### config.mk
export PLATFORM = asap7
export DESIGN_NAME = message_rx
export DESIGN_NICKNAME = d
export VERILOG_FILES = /design/src/rtl/message_rx.sv
export SDC_FILE = /design/constraint.sdc
export NUM_CORES = 2
export LEC_CHECK = 0
export BUFFER_PORTS_ARGS = -buffer_cell BUFx3_ASAP7_75t_R
export CAP_MARGIN = 20
export CELL_PAD_IN_SITES_DETAIL_PLACEMENT = 2
export CELL_PAD_IN_SITES_GLOBAL_PLACEMENT = 2
export CORE_ASPECT_RATIO = 2
export CORE_MARGIN = 1.5
export CORE_UTILIZATION = 45
export CORNER = BC
export CTS_BUF_LIST = BUFx8_ASAP7_75t_R
export DETAILED_ROUTE_END_ITERATION = 10
export PLACE_DENSITY_LB_ADDON = 0.1
export SLEW_MARGIN = 15
export SYNTH_ARGS = -nofsm -noshare
export SYNTH_HDL_FRONTEND = slang
export SYNTH_SLANG_ARGS = --single-unit
### constraint.sdc
# times in ps, capacitances in fF
create_clock -name gclk -period 850 [get_ports gclk]
set_input_delay 85 -clock gclk [delete_from_list [all_inputs] [get_ports gclk]]
set_output_delay 85 -clock gclk [all_outputs]
set_load 2 [all_outputs]
### src/rtl/message_rx.sv
// P-code correlating receiver: integrates each message bit over PCODE_LEN*PCODE_REPEATS
// samples, hard-slices it, and assembles PPS-aligned frames into a readable buffer plus UTC fields.
module message_rx #(
  parameter int PCODE_LEN     = 40920,
  parameter int PCODE_REPEATS = 10,
  parameter int MESSAGE_LEN   = 120,
  parameter int ACC_W         = 32
) (
  input  logic             gclk,
  input  logic             grst_n,
  input  logic             rx_enable_i,
  input  logic             pps_in_i,
  input  logic             adc_valid_i,
  input  logic [11:0]      adc_data_i,
  input  logic             pcode_chip_i,
  output logic [15:0]      chip_idx_o,
  output logic             bit_valid_o,
  output logic             bit_data_o,
  output logic [ACC_W-1:0] bit_metric_o,
  output logic             frame_done_o,
  output logic             frame_abort_o,
  input  logic [2:0]       rd_addr_i,
  output logic [31:0]      rd_data_o,
  output logic             utc_valid_o,
  output logic [7:0]       utc_year_o,
  output logic [3:0]       utc_month_o,
  output logic [4:0]       utc_day_o,
  output logic [5:0]       utc_second_o,
  output logic [5:0]       utc_minute_o,
  output logic [4:0]       utc_hour_o
);

  localparam int RW = (PCODE_REPEATS > 1) ? $clog2(PCODE_REPEATS) : 1;
  localparam int MO_O = 8, DY_O = 12, SE_O = 17, MI_O = 23, HR_O = 29;

  typedef enum logic {IDLE, ACC} state_e;
  state_e state_q, state_d;

  logic pps_meta_q, pps_sync_q, pps_dly_q, pps_p_q;

  logic signed [ACC_W-1:0] acc_q, acc_d, metric_q, metric_d;
  logic [15:0]         chip_q, chip_d;
  logic [RW-1:0]       rep_q, rep_d;
  logic [7:0]          bcnt_q, bcnt_d;
  logic [255:0]        shadow_q, shadow_d, shadow_new;
  logic [7:0][31:0]    rbuf_q, rbuf_d;
  logic [31:0]         rd_data_q, rd_data_d;
  logic bit_valid_q, bit_valid_d, bit_data_q, bit_data_d;
  logic frame_done_q, frame_done_d, frame_abort_q, frame_abort_d;
  logic [7:0] year_q, year_d;
  logic [3:0] month_q, month_d;
  logic [4:0] day_q, day_d, hour_q, hour_d;
  logic [5:0] sec_q, sec_d, min_q, min_d;

  logic signed [ACC_W-1:0] samp_ext, samp, acc_sum;
  logic chip_last, rep_last, bit_end, frame_end, in_acc;

  assign samp_ext  = ACC_W'($signed(adc_data_i));
  assign samp      = pcode_chip_i ? samp_ext : -samp_ext;
  assign acc_sum   = acc_q + samp;
  assign in_acc    = (state_q == ACC) && rx_enable_i;
  assign chip_last = (chip_q == 16'(PCODE_LEN - 1));
  assign rep_last  = (rep_q == RW'(PCODE_REPEATS - 1));
  assign bit_end   = in_acc && adc_valid_i && chip_last && rep_last;
  assign frame_end = bit_end && (bcnt_q == 8'(MESSAGE_LEN - 1));

  always_comb begin
    shadow_new = shadow_q;
    shadow_new[bcnt_q] = acc_sum[ACC_W-1];
  end

  always_ff @(posedge gclk) begin
    if (!grst_n) state_q <= IDLE;
    else         state_q <= state_d;
  end

  always_comb begin
    state_d = state_q;
    case (state_q)
      IDLE: if (pps_p_q && rx_enable_i) state_d = ACC;
      ACC: begin
        if (!rx_enable_i)              state_d = IDLE;
        else if (frame_end && !pps_p_q) state_d = IDLE;
      end
      default: state_d = IDLE;
    endcase
  end

  always_comb begin
    acc_d = acc_q; chip_d = chip_q; rep_d = rep_q; bcnt_d = bcnt_q;
    shadow_d = shadow_q; rbuf_d = rbuf_q; metric_d = metric_q;
    bit_valid_d = 1'b0; bit_data_d = bit_data_q;
    frame_done_d = 1'b0; frame_abort_d = 1'b0;
    year_d = year_q; month_d = month_q; day_d = day_q;
    sec_d = sec_q; min_d = min_q; hour_d = hour_q;
    if (state_q == ACC && !rx_enable_i) begin
      acc_d = '0; chip_d = '0; rep_d = '0; bcnt_d = '0;
    end else if (in_acc) begin
      // a PPS discards its own sample unless that sample closes a bit
      if (adc_valid_i && (!pps_p_q || bit_end)) begin
        acc_d = bit_end ? '0 : acc_sum;
        if (chip_last) begin
          chip_d = '0;
          rep_d  = rep_last ? '0 : rep_q + RW'(1);
        end else begin
          chip_d = chip_q + 16'd1;
        end
        if (bit_end) begin
          bit_valid_d = 1'b1;
          bit_data_d  = acc_sum[ACC_W-1];
          metric_d    = acc_sum;
          shadow_d    = shadow_new;
          bcnt_d      = bcnt_q + 8'd1;
          if (frame_end) begin
            bcnt_d       = '0;
            rbuf_d       = shadow_new;
            frame_done_d = 1'b1;
            for (int i = 0; i < 8; i++) year_d[7-i]  = shadow_new[i];
            for (int i = 0; i < 4; i++) month_d[3-i] = shadow_new[MO_O+i];
            for (int i = 0; i < 5; i++) day_d[4-i]   = shadow_new[DY_O+i];
            for (int i = 0; i < 6; i++) sec_d[5-i]   = shadow_new[SE_O+i];
            for (int i = 0; i < 6; i++) min_d[5-i]   = shadow_new[MI_O+i];
            for (int i = 0; i < 5; i++) hour_d[4-i]  = shadow_new[HR_O+i];
          end
        end
      end
      if (pps_p_q) begin
        frame_abort_d = !bit_end && (bcnt_q != '0 || chip_q != '0 || rep_q != '0);
        acc_d = '0; chip_d = '0; rep_d = '0; bcnt_d = '0;
      end
    end else if (state_q == IDLE && pps_p_q && rx_enable_i) begin
      acc_d = '0; chip_d = '0; rep_d = '0; bcnt_d = '0;
    end
    // reading through the next-state buffer makes a copy-cycle read see new data
    rd_data_d = rbuf_d[rd_addr_i];
  end

  always_ff @(posedge gclk) begin
    if (!grst_n) begin
      pps_meta_q <= 1'b0; pps_sync_q <= 1'b0; pps_dly_q <= 1'b0; pps_p_q <= 1'b0;
      acc_q <= '0; chip_q <= '0; rep_q <= '0; bcnt_q <= '0;
      shadow_q <= '0; rbuf_q <= '0; rd_data_q <= '0; metric_q <= '0;
      bit_valid_q <= 1'b0; bit_data_q <= 1'b0;
      frame_done_q <= 1'b0; frame_abort_q <= 1'b0;
      year_q <= '0; month_q <= '0; day_q <= '0;
      sec_q <= '0; min_q <= '0; hour_q <= '0;
    end else begin
      pps_meta_q <= pps_in_i;
      pps_sync_q <= pps_meta_q;
      pps_dly_q  <= pps_sync_q;
      pps_p_q    <= pps_sync_q & ~pps_dly_q;
      acc_q <= acc_d; chip_q <= chip_d; rep_q <= rep_d; bcnt_q <= bcnt_d;
      shadow_q <= shadow_d; rbuf_q <= rbuf_d; rd_data_q <= rd_data_d; metric_q <= metric_d;
      bit_valid_q <= bit_valid_d; bit_data_q <= bit_data_d;
      frame_done_q <= frame_done_d; frame_abort_q <= frame_abort_d;
      year_q <= year_d; month_q <= month_d; day_q <= day_d;
      sec_q <= sec_d; min_q <= min_d; hour_q <= hour_d;
    end
  end

  assign chip_idx_o    = chip_q;
  assign bit_valid_o   = bit_valid_q;
  assign bit_data_o    = bit_data_q;
  assign bit_metric_o  = metric_q;
  assign frame_done_o  = frame_done_q;
  assign utc_valid_o   = frame_done_q;
  assign frame_abort_o = frame_abort_q;
  assign rd_data_o     = rd_data_q;
  assign utc_year_o    = year_q;
  assign utc_month_o   = month_q;
  assign utc_day_o     = day_q;
  assign utc_second_o  = sec_q;
  assign utc_minute_o  = min_q;
  assign utc_hour_o    = hour_q;

endmodule

==> results.sh <==
export IMPL_drc=0
export IMPL_synth_top_area_share_pct=39.5
export IMPL_hold_path_class="primary input to flop"
export IMPL_avgSynthCellArea_sq_um=0.123
export IMPL_die_w_um=26.6
export IMPL_num_nets_final=3960
export IMPL_rsz0062_at_grt="no"
export IMPL_synth_cell_types=43
export IMPL_cpPeakStageDelay_ps=103
export IMPL_wl_per_cell_um=3.40
export IMPL_grt_pass1_wl_um=21500
export IMPL_cts_setup_buffers=0
export IMPL_cap_viol_max_count=0
export IMPL_critical_path_startpoint="rep_q[0]$_SDFFE_PP0P_"
export IMPL_drt_iter0_markers=618
export IMPL_portBuffers=139
export IMPL_grt_usage_pct=13.0
export IMPL_die_y_um=50.1
export IMPL_cts_tree="built"
export IMPL_synth_area_sq_um=500
export IMPL_synth_cells=4072
export IMPL_setup_viol=0
export IMPL_pin_count=140
export IMPL_path_cells="INVx1 -> AND4x1 -> AND4x1 -> NAND2x1 -> OR3x4 -> BUFx6f -> AOI21x1 -> NAND2x1 -> OA211x2 -> OR4x1 -> INVx1"
export IMPL_avgViaCountPerCell=8.46
export IMPL_yosys_warnings=1
export IMPL_ff2ff_path_depth=11
export IMPL_grt_max_degree=130
export IMPL_cts_sinks=677
export IMPL_rr_endpoint="rd_data_o[24]$_SDFF_PN0_"
export IMPL_yosysMostFrequentCell="DFFHQNx1"
export IMPL_status="finished clean"
export IMPL_hold_violations=0
export IMPL_ys_seq_elements=677
export IMPL_num_vias=36700
export IMPL_clk_pin_slew_ps=12
export IMPL_p_leak_nw=335
export IMPL_finalClockSkew_ps=6.55
export IMPL_clk_latency_ps=76
export IMPL_yosys_area_top_type="DFFHQNx1"
export IMPL_clockRootBuffer="BUFx8"
export IMPL_first_global_vias=36300
export IMPL_ys_top_cells_by_count="DFFHQNx1, AO21x1, INVx1"
export IMPL_cts_htree_levels=3
export IMPL_fin_crit_sh_pct=72.4
export IMPL_worstPathArrival_ps=680
export IMPL_critPathCapture="rd_data_o[24]$_SDFF_PN0_"
export IMPL_firstDrtPassIters=4
export IMPL_critical_path_class="flop to flop"
export IMPL_n_antenna_cell=0
export IMPL_syn_nets=4094
export IMPL_irDropWorstVdd_v=0.00139
export IMPL_power_density_nw_per_um2=4500
export IMPL_slew_violations=0
export IMPL_core_sq_um=1110
export IMPL_gr_total_overflow=0
export IMPL_worst_path_max_fanout=103
export IMPL_fin_crit_ps=615
export IMPL_fmax_mhz=1630
export IMPL_dp_hpwl_um=9550
export IMPL_worst_slew_margin_rel_pct=12.0
export IMPL_ys_async_sr_fraction_pct=0
export IMPL_synth_main_ff_cell="DFFHQNx1"
export IMPL_r2r_slack_ps=235
export IMPL_yosysSeqAreaShare_pct=39.5
export IMPL_drive_gt1_share_pct=20.8
export IMPL_r2r_start="rep_q[0]$_SDFFE_PP0P_"
export IMPL_antenna_left=0
export IMPL_end_kind="flop"
export IMPL_critical_path_slowest_cell="OR3x4"
export IMPL_synthToLayoutAreaGrowth_pct=3.26
export IMPL_start_util_pct=45.2
export IMPL_worst_pin_slew_ps=282
export IMPL_cp_start_kind="flop"
export IMPL_clk_path_buf_depth=3
export IMPL_post_cts_resized=0
export IMPL_ys_top_cells_by_area="DFFHQNx1, AO21x1, NAND2x1, AND3x1, AO32x1"
export IMPL_numCtsBuffers=74
export IMPL_gp_congestion=0.553
export IMPL_num_rows=174
export IMPL_totalWireLength_um=14700
export IMPL_setup_tns_final_ps=0
export IMPL_hold_ws_ps=22.4
export IMPL_required_ps=915
export IMPL_dieArea_sq_um=1330
export IMPL_postCtsHoldBufs=0
[final cells by class]
cell class | instances | area, sq um
fillers | 6992 | 590
multi-input cells | 2550 | 254
flip-flops and latches | 677 | 197
inverters | 459 | 20.1
repair buffers | 176 | 16.5
clock buffers | 91 | 15.9
well taps | 348 | 10.1
clock inverters | 40 | 2.00
[placed cells by master (no fill, tap or decap), types with 46 or more instances in the layout]
master and instances:
AND3x1 316, DFFHQNx1 677, OR4x1 46, INVx1 489
AO21x1 460, OA21x2 46, OAI21x1 46, BUFx3 161
NAND2x1 365, OA211x2 170, NOR2x1 205, BUFx8 91
AND2x2 211, OR3x1 81, XNOR2x2 56, AOI21x1 141
AO32x1 232
[per-stage QoR]
stage	std cells	setup slack (ps)	total power [mW]	util (%)	area [sq um]
after CTS	4339	268	2.33	46.6	515
after global routing	4341	224	2.37	46.6	516
final	4341	235	2.32	46.6	516
after detailed placement	4208	206	1.42	45.0	497
after global placement	4208	211	1.41	45.0	497
after floorplan	4072	374	1.38	-	500
[routing by layer]
metal | vias up | share of wire [%] | wire, um | track usage (%)
M1 | 13600 | - | - | -
M2 | 21400 | 34 | 4970 | 24.3
M3 | 1429 | 58 | 8540 | 32.4
M4 | 231 | 5.4 | 796 | 2.12
M5 | 5 | 2.9 | 434 | 3.11
M6 | 4 | 0.0068 | 1 | 0.0140
M7 | - | 0.041 | 6 | 0.0581
[worst min path at each step]
stage / end / startpoint / cells past startpoint / slack, ps
after detailed placement: pps_p_q$_SDFF_PN0_ / pps_dly_q$_SDFF_PN0_ / 1 / 33
final: pps_meta_q$_SDFF_PN0_ / pps_in_i / 2 / 22
after floorplan: pps_p_q$_SDFF_PN0_ / pps_dly_q$_SDFF_PN0_ / 1 / 32
after global routing: pps_meta_q$_SDFF_PN0_ / pps_in_i / 2 / 15
after global placement: pps_p_q$_SDFF_PN0_ / pps_dly_q$_SDFF_PN0_ / 1 / 32
after CTS: pps_meta_q$_SDFF_PN0_ / pps_in_i / 2 / 15
[where the power goes]
| part | internal (mW) | switching, mW |
|---|---|---|
| clock | 0.494 | 0.450 |
| combinational | 0.0733 | 0.0945 |
| sequential | 1.21 | 0.00248 |
[registers in the layout (all words and copies together), names as in the netlist, 4 cells and up]
name and count:
rbuf_q 256, shadow_q 255, acc_q 32, bit_metric_o 32
rd_data_o 32, chip_idx_o 16, bcnt_q 8, utc_year_o 8
utc_minute_o 6, utc_second_o 6, utc_day_o 5, utc_hour_o 5
rep_q 4, utc_month_o 4
[cells by family after synthesis]
| logic type | share of synthesized area [%] |
|---|---|
| simple gates | 23.3 |
| xor+xnor | 2.30 |
| compound gates | 24.9 |
| flops | 39.5 |
| fa+ha+maj | 0.225 |
| buf+inv | 9.78 |
[critical path: cells and delay by family, from the launching register on]
family / cells / cell delay [ps]
AO/OA/AOI/OAI: 2 / 61
buffers and inverters: 3 / 80
flip-flops: 1 / 48
AND/OR/NAND/NOR: 6 / 319
Power figures use the tool's default switching activity.
